--- config.mk ---
export PLATFORM = ihp-sg13g2
export DESIGN_NAME = rx_bit_sampler_flat
export DESIGN_NICKNAME = d
export VERILOG_FILES = /design/src/rtl/uart_rx_pkg.sv /design/src/rtl/rx_bit_sampler_if.sv /design/src/rtl/rx_edge_bit_counter.sv /design/src/rtl/rx_bit_sampler.sv /design/src/flat_wrapper.sv
export SDC_FILE = /design/constraint.sdc
export NUM_CORES = 1
export LEC_CHECK = 0
export BUFFER_PORTS_ARGS = -buffer_cell sg13g2_buf_2
export CAP_MARGIN = 0
export CORE_ASPECT_RATIO = 1.1
export CORE_UTILIZATION = 40
export DETAILED_ROUTE_END_ITERATION = 8
export PLACE_DENSITY = 0.63
export REMOVE_ABC_BUFFERS = 1
export SLEW_MARGIN = 20
export SYNTH_ARGS = -nofsm -noshare
export SYNTH_HDL_FRONTEND = slang
export SYNTH_SLANG_ARGS = --single-unit
--- constraint.sdc ---
create_clock -name i_clk -period 2.4 [get_ports i_clk]
set_clock_uncertainty 0.15 [all_clocks]
set_input_delay 0.36 -clock i_clk [delete_from_list [all_inputs] [get_ports i_clk]]
set_output_delay 0.36 -clock i_clk [all_outputs]
set_load 0.005 [all_outputs]
--- src/rtl/uart_rx_pkg.sv ---
// Shared UART RX definitions: legal prescale ratios, idle line level,
// sampler state encoding and the 2-of-3 vote used by the bit sampler.
package uart_rx_pkg;

  localparam int PRESCALE_8  = 8;
  localparam int PRESCALE_16 = 16;
  localparam int PRESCALE_32 = 32;

  localparam logic RX_IDLE_LEVEL = 1'b1;

  typedef enum logic {
    S_IDLE  = 1'b0,
    S_COUNT = 1'b1
  } sampler_state_e;

  function automatic logic majority3(input logic a, input logic b, input logic c);
    return (a & b) | (a & c) | (b & c);
  endfunction

endpackage

--- src/rtl/rx_bit_sampler_if.sv ---
// Handshake/data bundle between the RX FSM (master) and the bit sampler (slave).
interface rx_bit_sampler_if #(
  parameter int PRESCALE_W = 6,
  parameter int BIT_CNT_W  = 4
);

  logic                  i_enable;
  logic [PRESCALE_W-1:0] i_prescale;
  logic                  i_rx_in;
  logic [PRESCALE_W-1:0] o_edge_cnt;
  logic [BIT_CNT_W-1:0]  o_bit_cnt;
  logic                  o_bit_done;
  logic                  o_sampled_bit;
  logic                  o_sample_valid;

  modport master (
    output i_enable, i_prescale, i_rx_in,
    input  o_edge_cnt, o_bit_cnt, o_bit_done, o_sampled_bit, o_sample_valid
  );

  modport slave (
    input  i_enable, i_prescale, i_rx_in,
    output o_edge_cnt, o_bit_cnt, o_bit_done, o_sampled_bit, o_sample_valid
  );

endinterface

--- src/rtl/rx_edge_bit_counter.sv ---
// Oversampling edge counter and saturating bit index; the prescale ratio is
// legalised and latched at the start of each bit period.
module rx_edge_bit_counter
  import uart_rx_pkg::*;
#(
  parameter int PRESCALE_W = 6,
  parameter int BIT_CNT_W  = 4
) (
  input  logic                  i_clk,
  input  logic                  i_reset,
  input  logic                  i_enable,
  input  logic [PRESCALE_W-1:0] i_prescale,
  output logic [PRESCALE_W-1:0] o_edge_cnt,
  output logic [BIT_CNT_W-1:0]  o_bit_cnt,
  output logic                  o_bit_done,
  output logic [PRESCALE_W-1:0] o_prescale
);

  sampler_state_e        state_q, state_d;
  logic [PRESCALE_W-1:0] edge_cnt_q, edge_cnt_d;
  logic [BIT_CNT_W-1:0]  bit_cnt_q, bit_cnt_d;
  logic [PRESCALE_W-1:0] prescale_q, prescale_d;
  logic [PRESCALE_W-1:0] prescale_eff;
  logic                  last_edge;

  function automatic logic [PRESCALE_W-1:0] legal_prescale(input logic [PRESCALE_W-1:0] raw);
    if (raw == PRESCALE_W'(PRESCALE_16) || raw == PRESCALE_W'(PRESCALE_32)) begin
      return raw;
    end
    return PRESCALE_W'(PRESCALE_8);
  endfunction

  always_ff @(posedge i_clk or negedge i_reset) begin
    if (!i_reset) begin
      state_q    <= S_IDLE;
      edge_cnt_q <= '0;
      bit_cnt_q  <= '0;
      prescale_q <= PRESCALE_W'(PRESCALE_8);
    end else begin
      state_q    <= state_d;
      edge_cnt_q <= edge_cnt_d;
      bit_cnt_q  <= bit_cnt_d;
      prescale_q <= prescale_d;
    end
  end

  // The ratio only follows i_prescale at a bit boundary; mid-bit it is frozen.
  always_comb begin
    prescale_eff = prescale_q;
    if (edge_cnt_q == '0 || state_q == S_IDLE) begin
      prescale_eff = legal_prescale(i_prescale);
    end
    prescale_d = prescale_eff;
    last_edge  = (edge_cnt_q == prescale_eff - PRESCALE_W'(1));

    state_d    = i_enable ? S_COUNT : S_IDLE;
    edge_cnt_d = '0;
    bit_cnt_d  = '0;

    case (state_d)
      S_COUNT: begin
        bit_cnt_d = bit_cnt_q;
        if (last_edge) begin
          edge_cnt_d = '0;
          if (bit_cnt_q != '1) begin
            bit_cnt_d = bit_cnt_q + BIT_CNT_W'(1);
          end
        end else begin
          edge_cnt_d = edge_cnt_q + PRESCALE_W'(1);
        end
      end
      default: begin
        edge_cnt_d = '0;
        bit_cnt_d  = '0;
      end
    endcase
  end

  assign o_edge_cnt = edge_cnt_q;
  assign o_bit_cnt  = bit_cnt_q;
  assign o_bit_done = i_enable && last_edge;
  assign o_prescale = prescale_eff;

endmodule

--- src/rtl/rx_bit_sampler.sv ---
// UART RX bit sampler: three mid-bit samples majority-voted into one bit with a
// one-cycle valid strobe. Define RX_SYNC_EN to add a 2-flop line synchronizer.
module rx_bit_sampler
  import uart_rx_pkg::*;
#(
  parameter int PRESCALE_W = 6,
  parameter int BIT_CNT_W  = 4
) (
  input  logic              i_clk,
  input  logic              i_reset,
  rx_bit_sampler_if.slave   bus
);

  logic [PRESCALE_W-1:0] edge_cnt;
  logic [BIT_CNT_W-1:0]  bit_cnt;
  logic                  bit_done;
  logic [PRESCALE_W-1:0] prescale_eff;
  logic [PRESCALE_W-1:0] half;
  logic                  rx_line;

  logic s0_q, s0_d;
  logic s1_q, s1_d;
  logic sampled_bit_q, sampled_bit_d;
  logic sample_valid_q, sample_valid_d;

  rx_edge_bit_counter #(
    .PRESCALE_W (PRESCALE_W),
    .BIT_CNT_W  (BIT_CNT_W)
  ) u_counter (
    .i_clk      (i_clk),
    .i_reset    (i_reset),
    .i_enable   (bus.i_enable),
    .i_prescale (bus.i_prescale),
    .o_edge_cnt (edge_cnt),
    .o_bit_cnt  (bit_cnt),
    .o_bit_done (bit_done),
    .o_prescale (prescale_eff)
  );

`ifdef RX_SYNC_EN
  logic sync1_q, sync1_d;
  logic sync2_q, sync2_d;

  always_comb begin
    sync1_d = bus.i_rx_in;
    sync2_d = sync1_q;
  end

  always_ff @(posedge i_clk or negedge i_reset) begin
    if (!i_reset) begin
      sync1_q <= RX_IDLE_LEVEL;
      sync2_q <= RX_IDLE_LEVEL;
    end else begin
      sync1_q <= sync1_d;
      sync2_q <= sync2_d;
    end
  end

  assign rx_line = sync2_q;
`else
  assign rx_line = bus.i_rx_in;
`endif

  // Samples at h-1, h, and the vote at h+1 so the strobe is visible at h+2.
  always_comb begin
    half           = prescale_eff >> 1;
    s0_d           = s0_q;
    s1_d           = s1_q;
    sampled_bit_d  = sampled_bit_q;
    sample_valid_d = 1'b0;
    if (bus.i_enable) begin
      if (edge_cnt == half - PRESCALE_W'(1)) begin
        s0_d = rx_line;
      end
      if (edge_cnt == half) begin
        s1_d = rx_line;
      end
      if (edge_cnt == half + PRESCALE_W'(1)) begin
        sampled_bit_d  = majority3(s0_q, s1_q, rx_line);
        sample_valid_d = 1'b1;
      end
    end
  end

  always_ff @(posedge i_clk or negedge i_reset) begin
    if (!i_reset) begin
      s0_q           <= RX_IDLE_LEVEL;
      s1_q           <= RX_IDLE_LEVEL;
      sampled_bit_q  <= RX_IDLE_LEVEL;
      sample_valid_q <= 1'b0;
    end else begin
      s0_q           <= s0_d;
      s1_q           <= s1_d;
      sampled_bit_q  <= sampled_bit_d;
      sample_valid_q <= sample_valid_d;
    end
  end

  assign bus.o_edge_cnt     = edge_cnt;
  assign bus.o_bit_cnt      = bit_cnt;
  assign bus.o_bit_done     = bit_done;
  assign bus.o_sampled_bit  = sampled_bit_q;
  assign bus.o_sample_valid = sample_valid_q;

endmodule

--- src/flat_wrapper.sv ---
// flat-port wrapper written by rule: the top's interface ports become plain ports
module rx_bit_sampler_flat import uart_rx_pkg::*;
#(
  parameter int PRESCALE_W = 6,
  parameter int BIT_CNT_W  = 4
)
  (i_clk, i_reset, bus_i_enable, bus_i_prescale, bus_i_rx_in, bus_o_edge_cnt, bus_o_bit_cnt, bus_o_bit_done, bus_o_sampled_bit, bus_o_sample_valid);
  rx_bit_sampler_if #(.PRESCALE_W(PRESCALE_W), .BIT_CNT_W(BIT_CNT_W)) bus_i ();
  input  logic i_clk;
  input  logic i_reset;
  input wire logic [$bits(bus_i.i_enable)-1:0] bus_i_enable;
  input wire logic [$bits(bus_i.i_prescale)-1:0] bus_i_prescale;
  input wire logic [$bits(bus_i.i_rx_in)-1:0] bus_i_rx_in;
  output wire logic [$bits(bus_i.o_edge_cnt)-1:0] bus_o_edge_cnt;
  output wire logic [$bits(bus_i.o_bit_cnt)-1:0] bus_o_bit_cnt;
  output wire logic [$bits(bus_i.o_bit_done)-1:0] bus_o_bit_done;
  output wire logic [$bits(bus_i.o_sampled_bit)-1:0] bus_o_sampled_bit;
  output wire logic [$bits(bus_i.o_sample_valid)-1:0] bus_o_sample_valid;
  assign bus_i.i_enable = bus_i_enable;
  assign bus_i.i_prescale = bus_i_prescale;
  assign bus_i.i_rx_in = bus_i_rx_in;
  assign bus_o_edge_cnt = bus_i.o_edge_cnt;
  assign bus_o_bit_cnt = bus_i.o_bit_cnt;
  assign bus_o_bit_done = bus_i.o_bit_done;
  assign bus_o_sampled_bit = bus_i.o_sampled_bit;
  assign bus_o_sample_valid = bus_i.o_sample_valid;
  rx_bit_sampler #(.PRESCALE_W(PRESCALE_W), .BIT_CNT_W(BIT_CNT_W)) u_core (.i_clk(i_clk), .i_reset(i_reset), .bus(bus_i));
endmodule
==> results of run 1 <==
==> state kept, by name (all words and copies together) (netlist names) <==
| register | flops |
|---|---|
| u_core.bus.o_sample_valid | 1 |
| u_core.u_counter.prescale_q | 6 |
| u_core.u_counter.o_bit_cnt | 4 |
| u_core.bus.o_sampled_bit | 1 |
| u_core.u_counter.state_q | 1 |
| u_core.s1_q | 1 |
| u_core.u_counter.o_edge_cnt | 6 |
| u_core.s0_q | 1 |
==> cells by family after synthesis <==
| kind of cell | count (synthesis) | share of synthesized area |
|---|---|---|
| buffers and inverters | 28 | 0.0810 |
| and+or+nand+nor | 103 | 0.311 |
| AOI/OAI and AO/OA | 40 | 0.137 |
| muxes | 7 | 0.0432 |
| DFF | 21 | 0.345 |
| xor gates and xnor gates | 17 | 0.0828 |
==> cell usage in the layout (no fill, tap or decap), drive strengths merged <==
cell type	synthesis	layout
xor2	5	5
nand4	8	8
nor2b	6	6
nor2	21	21
and2	4	4
or2	4	4
inv	16	19
nand2b	6	6
nand2	21	21
mux2	7	7
a221oi	6	6
a22oi	2	2
nand3b	2	2
a21oi	12	12
nor4	5	5
dfrbpq	21	21
xnor2	12	12
buf	12	40
nand3	14	14
and4	1	1
or4	1	1
o21ai	19	19
or3	1	1
a21o	1	1
nor3	7	7
and3	2	2
==> per-stage QoR <==
step / hold WS, ps / total power (µW) / std cells
after floorplan: 131 / 587 / 204
after global placement: 141 / 626 / 239
after detailed placement: 148 / 627 / 239
after CTS: 149 / 790 / 247
after global routing: 145 / 818 / 247
final: 154 / 786 / 247
==> metal layers <==
layer	vias to the layer above	track usage	part of all wire
Metal3	22	0.0845	0.45
Metal1	822	-	-
Metal2	691	0.140	0.54
Metal5	-	0	0
Metal4	0	0	0.016
==> power by group through the flow <==
stage	Clock (µW)	Sequential (µW)	Combinational, µW
4_1_cts	169	521	100
6_report	166	520	101
5_1_grt	183	522	113
2_1_floorplan	0	527	59.7
3_3_place_gp	0	526	99.3
3_5_place_dp	0	527	99.6
==> layout make-up <==
class	count	share of cell area
Sequential cell	21	0.321
Clock inverter	3	0.00509
Clock buffer	5	0.0226
Multi-Input combinational cell	167	0.533
Inverter	16	0.0271
Timing Repair Buffer	35	0.0916
==> worst paths after layout <==
kind / end / slack [ps] / startpoint
setup reg to reg: u_core.u_counter.o_edge_cnt[4]$_DFF_PN0_ / 500 / u_core.u_counter.o_edge_cnt[2]$_DFF_PN0_
hold / removal: u_core.u_counter.state_q$_DFF_PN0_ / 150 / bus_i_enable
hold reg to reg: u_core.s1_q$_DFFE_PN1P_ / 160 / u_core.s1_q$_DFFE_PN1P_
setup / recovery: bus_o_bit_done / 170 / u_core.u_counter.o_edge_cnt[2]$_DFF_PN0_
min in group asynchronous: u_core.u_counter.o_edge_cnt[5]$_DFF_PN0_ / 230 / i_reset
max in group asynchronous: u_core.s0_q$_DFFE_PN1P_ / 1550 / i_reset
==> qor.csv, run 1 <==
metric,value,unit
outcome,"complete, no violations",
fp.dieH,126,µm
grt-ovfl-total,0,
r2r_cells,7,
num_rows,23,
cts_buffers,5,
final_util,0.452,
start_util,0.420,
metal4_length,88,µm
crit_path_start_kind,flip-flop,
antennaDiodeCount,0,
clock_power_share,0.211,
cp-end-kind,output pin,
tap_cells,0,
worstSetupPathType,flip-flop to output pin,
wirelength,5.59,mm
cellPowerDensity,245,nW/µm²
min_path_cells,1,
max_stage_delay,270,ps
fillers,462,
drive_gt1_frac,0.130,
setup_violations,0,
crit_path_cell_trace,"nor4_2, a21o_2, mux2_2, or3_1, nand3_1, nand2b_1, nor2_1, buf_2",
combPwrFrac,0.128,
firstDrtPassIters,4,
drc,0,
peakVddDrop,4.42,mV
min_path_type,input pin to flip-flop,
cp_slowest_cell,dfrbpq_1,
ys_top_cells_by_count,"dfrbpq_1 (21), nand2_1 (21), nor2_1 (20), o21ai_1 (19), inv_1 (16)",
fin_tns_setup,0,ps
syn_area,2980,µm²
fin_area,3210,µm²
drt_iter0_markers,103,
clockRootBuffer,buf_4,
yosysUniqueCellTypes,32,
fmax,0.448,GHz
seq_area,1030,µm²
core_region_area,7090,µm²
leakagePower,0.249,µW
cts_sinks,21,
drt-wirelength-per-cell,22.6,µm
finalMaxSlewViolations,0,
place_area,3120,µm²
rsz0062_at_grt,no,
drv_fanout,0,
place_ws,327,ps
dieArea,14700,µm²
io_pins,23,
dr_wl_metal3,2.49,mm
cp.required,1890,ps
grt_pass1_wl,9.17,mm
pwr-share-seq,0.661,
fin_crit,2230,ps
synth_area_leaders,"dfrbpq_1 (35%), xnor2_1 (5.8%), o21ai_1 (5.8%)",
final_hold_viol_count,0,
netlist_instances,216,
post-route-period-util,0.930,
yosysWarnings,1,
syn_area_per_cell,13.8,µm²
ys_ff_latch,21,
drt-metal2-wl,3.01,mm
worstSetupPathDepth,8,
cts_tree,done,
synth_top_area_frac,0.345,
cp_max_fo,8,
ant_nets,0,
cts.path.max_buffers,2,
track_usage,0.0544,
slew_headroom,0.855,
synthFlopType,dfrbpq_1,
ctsResizeCount,0,
crit_arrival,1720,ps
p_int,633,µW
cts-htree-levels,2,
synth_largest_area_cell,dfrbpq_1,
cts_hold_buf,0,
portBuffers,22,
vias_per_cell,6.21,
grt_max_degree,9,
cpLargestDelayFamily,simple AND/OR/NAND/NOR gates,
worst_slack,167,ps
dpl.hpwl,4.47,mm
worstMarginPinSlew,363,ps
num_vias,1535,
syn_to_final_growth,7.73,%
switching_share,0.194,
p_sw,153,µW
multi_input_area,1710,µm²
seq_area_frac_synth,0.345,
nets,256,
cp.buffers_inverters,1,
antenna_found_initial,0,
cap_viol_max_count,0,
die_x,117,µm
cts_setup_buffers,0,
clkTransAtPathRegs,60,ps
gp_congestion,0.496,
grt_pass1_vias,1565,
clock_latency,200,ps
Power figures use the tool's default switching activity.
==> run 2, diff against run 1 <==
--- a/config.mk
+++ b/config.mk
@@ -7,7 +7,7 @@
 export LEC_CHECK = 0
 export BUFFER_PORTS_ARGS = -buffer_cell sg13g2_buf_2
 export CAP_MARGIN = 0
-export CORE_ASPECT_RATIO = 1.1
+export CORE_ASPECT_RATIO = 1.75
 export CORE_UTILIZATION = 40
 export DETAILED_ROUTE_END_ITERATION = 8
 export PLACE_DENSITY = 0.63
==> run 2 against run 1 <==
Net effect:
- first-iteration DRC count up 6.8%
- via count grew 5.0%
- sequential share of layout area fell by 0.22 points
- worst hold slack worse by 2.9 ps
- count of clock-buffer cells in the layout did not move
- flip-flop and latch count unchanged
==> qor.csv, run 2 (synthesized netlist as in run 1, its figures left out) <==
metric,value,unit
outcome,"complete, no violations",
cellPowerDensity,245,nW/µm²
portBuffers,22,
fmax,0.460,GHz
grt_max_degree,9,
nets,259,
fin_crit,2170,ps
drt_iter0_markers,110,
ant_nets,0,
clockRootBuffer,buf_4,
cp_max_fo,7,
min_path_type,input pin to flip-flop,
drv_fanout,0,
core_region_area,7100,µm²
io_pins,23,
crit_path_cell_trace,"nor4_2, a21o_1, buf_1, a21oi_1, or3_1, nand3_1, nand2b_1, nor2_1, buf_2",
fp.dieH,149,µm
clock_power_share,0.211,
vias_per_cell,6.45,
combPwrFrac,0.129,
syn_to_final_growth,8.47,%
num_rows,29,
fin_tns_setup,0,ps
gp_congestion,0.446,
start_util,0.419,
cp_slowest_cell,dfrbpq_1,
cts_sinks,21,
wirelength,6.12,mm
grt_pass1_wl,9.81,mm
cts-htree-levels,2,
drive_gt1_frac,0.128,
setup_violations,0,
firstDrtPassIters,4,
grt-ovfl-total,0,
cap_viol_max_count,0,
worstSetupPathType,flip-flop to output pin,
cp-end-kind,output pin,
cp.required,1890,ps
finalMaxSlewViolations,0,
clock_latency,190,ps
drt-wirelength-per-cell,24.5,µm
peakVddDrop,2.97,mV
switching_share,0.198,
num_vias,1612,
cts_hold_buf,0,
cts_buffers,5,
slew_headroom,0.876,
final_hold_viol_count,0,
track_usage,0.0603,
max_stage_delay,250,ps
die_x,100,µm
rsz0062_at_grt,no,
final_util,0.455,
clkTransAtPathRegs,50,ps
drc,0,
p_int,634,µW
antennaDiodeCount,0,
cpLargestDelayFamily,simple AND/OR/NAND/NOR gates,
cts_setup_buffers,0,
cp.buffers_inverters,2,
worstMarginPinSlew,311,ps
grt_pass1_vias,1536,
final_cell_mix,"buf_2 (23), nand2_1 (21), dfrbpq_1 (21)",
dieArea,15000,µm²
dpl.hpwl,4.85,mm
cts_tree,done,
cts.path.max_buffers,2,
leakagePower,0.247,µW
ctsResizeCount,0,
p_sw,156,µW
crit_arrival,1660,ps
crit_path_start_kind,flip-flop,
antenna_found_initial,0,
tap_cells,0,
layout_commonest_cell,buf_2,
fin_hold_ws,151,ps
post-route-period-util,0.905,
pwr-share-seq,0.660,
==> run 2: changes by cell type in the layout (fill, tap and decap cells not counted) <==
cell | before | now
buf_2 | 22 | 23
a21o_2 | 1 | 0
buf_1 | 13 | 15
a21o_1 | 0 | 1
==> run 2: routing by layer <==
metal	wire length (µm)	vias to the layer above	GRT usage
Metal5	0	-	0
Metal4	163	0	0
Metal3	2140	27	0.0749
Metal2	3810	757	0.177
Metal1	-	828	-
==> run 2: worst paths after layout <==
path	startpoint	endpoint	slack [ps]	cells past startpoint
min in group asynchronous	i_reset	u_core.u_counter.o_edge_cnt[3]$_DFF_PN0_	270	1
hold / removal	bus_i_enable	u_core.u_counter.state_q$_DFF_PN0_	150	1
setup / recovery	u_core.u_counter.o_edge_cnt[3]$_DFF_PN0_	bus_o_bit_done	230	9
max in group asynchronous	i_reset	u_core.u_counter.prescale_q[5]$_DFF_PN0_	1360	3
hold reg to reg	u_core.s1_q$_DFFE_PN1P_	u_core.s1_q$_DFFE_PN1P_	160	2
setup reg to reg	u_core.u_counter.o_edge_cnt[3]$_DFF_PN0_	u_core.bus.o_sampled_bit$_DFFE_PN1P_	430	8
==> run 2: cell type report <==
cell class                 count  area [µm²]
fill                         474        3870
multi-input combinational    167        1710
sequential                    21        1030
timing repair buffer          38         318
inverter                      16        87.1
clock buffer                   5        72.6
clock inverter                 3        16.3
==> run 2: metrics by stage <==
step / area, µm² / power (µW) / worst slack [ps] / std cells
after floorplan: 2830 / 587 / 544 / 204
after global placement: 3140 / 629 / 319 / 241
after detailed placement: 3140 / 630 / 299 / 241
final: 3230 / 791 / 227 / 250
after global routing: 3230 / 823 / 59.4 / 250
after CTS: 3220 / 794 / 148 / 249
==> run 2: power by group through the flow <==
stage | registers (µW) | logic [µW] | clock network [µW]
finish | 522 | 102 | 167
global route | 525 | 114 | 184
CTS | 523 | 101 | 171
detailed placement | 529 | 100 | 0
global placement | 530 | 99.9 | 0
floorplan | 527 | 59.7 | 0
==> run 3, diff against run 2 <==
--- a/config.mk
+++ b/config.mk
@@ -5,12 +5,12 @@
 export SDC_FILE = /design/constraint.sdc
 export NUM_CORES = 1
 export LEC_CHECK = 0
-export BUFFER_PORTS_ARGS = -buffer_cell sg13g2_buf_2
+export BUFFER_PORTS_ARGS = -buffer_cell sg13g2_buf_4
 export CAP_MARGIN = 0
 export CORE_ASPECT_RATIO = 1.75
 export CORE_UTILIZATION = 40
 export DETAILED_ROUTE_END_ITERATION = 8
-export PLACE_DENSITY = 0.63
+export PLACE_DENSITY = 0.65
 export REMOVE_ABC_BUFFERS = 1
 export SLEW_MARGIN = 20
 export SYNTH_ARGS = -nofsm -noshare
==> constraint.sdc (replaced) <==
create_clock -name i_clk -period 1.8 [get_ports i_clk]
set_clock_uncertainty 0.15 [all_clocks]
set_input_delay 0.27 -clock i_clk [delete_from_list [all_inputs] [get_ports i_clk]]
set_output_delay 0.27 -clock i_clk [all_outputs]
set_load 0.005 [all_outputs]
==> run 3 against run 2 <==
Net effect:
- the flow now finishes with violations (setup timing)
- clock power is 32% higher
- die area unchanged
- critical path depth is the same
- combinational power increased by 77%
- routed wire length increased by 6.5%
- cell count grew 14%
- count of clock-buffer cells in the layout did not move
- worst setup slack worse by 320 ps
- sequential share of layout area down 3.8 points
- global-route usage grew 0.48 points
- first-iteration DRC count rose by 39%
- via count grew 9.7%
- largest cell class unchanged
- largest power group unchanged
==> qor.csv, run 3 (synthesized netlist as in run 1, its figures left out) <==
metric,value,unit
violations,setup timing,
grt_pass1_vias,1656,
portBuffers,22,
grt_max_degree,9,
fin_hold_ws,30.9,ps
layout_commonest_cell,buf_1,
cp.buffers_inverters,2,
dpl.hpwl,5.19,mm
cts_sinks,21,
final_cell_mix,"buf_1 (42), buf_4 (27), nand2_1 (21)",
rsz0062_at_grt,yes,
max_stage_delay,190,ps
syn_to_final_growth,23.5,%
track_usage,0.0652,
cp-end-kind,output pin,
cts.path.max_buffers,2,
fp.dieH,149,µm
ant_nets,0,
drt-wirelength-per-cell,22.9,µm
cp_slowest_cell,dfrbpq_1,
drc,0,
final_hold_viol_count,0,
nets,293,
setup_violations,4,
fmax,0.527,GHz
dieArea,15000,µm²
num_vias,1769,
start_util,0.419,
fin_area,3680,µm²
cp_max_fo,3,
min_path_type,input pin to flip-flop,
gp_congestion,0.436,
io_pins,23,
post-route-period-util,1.05,
finalMaxSlewViolations,0,
cellPowerDensity,297,nW/µm²
fin_tns_setup,-180,ps
outcome,finished with violations,
crit_path_start_kind,flip-flop,
worstSetupPathType,flip-flop to output pin,
place_area,3400,µm²
cts_buffers,5,
grt_pass1_wl,10.7,mm
antennaDiodeCount,0,
drv_fanout,0,
leakagePower,0.228,µW
antenna_found_initial,0,
worst_slack,-98.0,ps
clockRootBuffer,buf_4,
peakVddDrop,1.90,mV
die_x,100,µm
tap_cells,0,
drt_iter0_markers,153,
slew_headroom,0.910,
cts-htree-levels,2,
cp.required,1380,ps
clock_latency,190,ps
firstDrtPassIters,4,
num_rows,29,
core_region_area,7100,µm²
cts_tree,done,
crit_arrival,1480,ps
drive_gt1_frac,0.158,
place_ws,-17.8,ps
clkTransAtPathRegs,50,ps
wirelength,6.51,mm
cap_viol_max_count,0,
worstMarginPinSlew,226,ps
fin_crit,1900,ps
grt-ovfl-total,0,
crit_path_cell_trace,"nor4_2, buf_1, a21o_2, mux2_2, or3_1, nand3_1, nand2b_1, nor2_2, buf_8",
vias_per_cell,6.23,
cpLargestDelayFamily,simple AND/OR/NAND/NOR gates,
==> run 3: power by group <==
part	internal [µW]	switching [µW]
sequential	677	13.4
combinational	92.0	88.6
clock	107	113
total	877	215
==> run 3: final timing paths <==
path                                                     startpoint                                    to  slack (ps)  depth (start not counted)
setup reg to reg           u_core.u_counter.o_edge_cnt[1]$_DFF_PN0_  u_core.bus.o_sampled_bit$_DFFE_PN1P_         -60                         11
setup / recovery           u_core.u_counter.o_edge_cnt[1]$_DFF_PN0_                        bus_o_bit_done        -100                          9
hold reg to reg                             u_core.s1_q$_DFFE_PN1P_               u_core.s1_q$_DFFE_PN1P_         160                          2
hold / removal                                         bus_i_enable    u_core.u_counter.state_q$_DFF_PN0_          30                          1
max in group asynchronous                                   i_reset               u_core.s0_q$_DFFE_PN1P_        1060                          2
min in group asynchronous                                   i_reset    u_core.u_counter.state_q$_DFF_PN0_         150                          1
==> run 3: metal layers <==
layer   wire, µm  GRT usage  vias up
Metal5         9          0        -
Metal4       328    0.00224        2
Metal3      2110     0.0734       67
Metal2      4070      0.198      803
Metal1         -          -      897
==> run 3: per-stage QoR <==
| step | cells | utilization | total power [µW] |
|---|---|---|---|
| after floorplan | 204 | - | 783 |
| after global placement | 261 | 0.479 | 855 |
| after detailed placement | 261 | 0.479 | 857 |
| after CTS | 280 | 0.507 | 1090 |
| after global routing | 284 | 0.518 | 1140 |
| final | 284 | 0.518 | 1090 |
==> run 3: timing repair <==
item,CTS,global route
gates cloned,0,0
hold buffers,0,0
setup buffers,11,5
pin swaps,4,7
hold endpoints to repair,0,0
resized for setup,7,8
endpoints found under the setup margin,1,13
==> run 3: area by class of cell <==
class	instances	area (µm²)
inverter	16	87.1
clock inverter	3	16.3
clock buffer	5	72.6
fill	437	3420
timing repair buffer	72	740
multi-input combinational	167	1730
sequential	21	1030
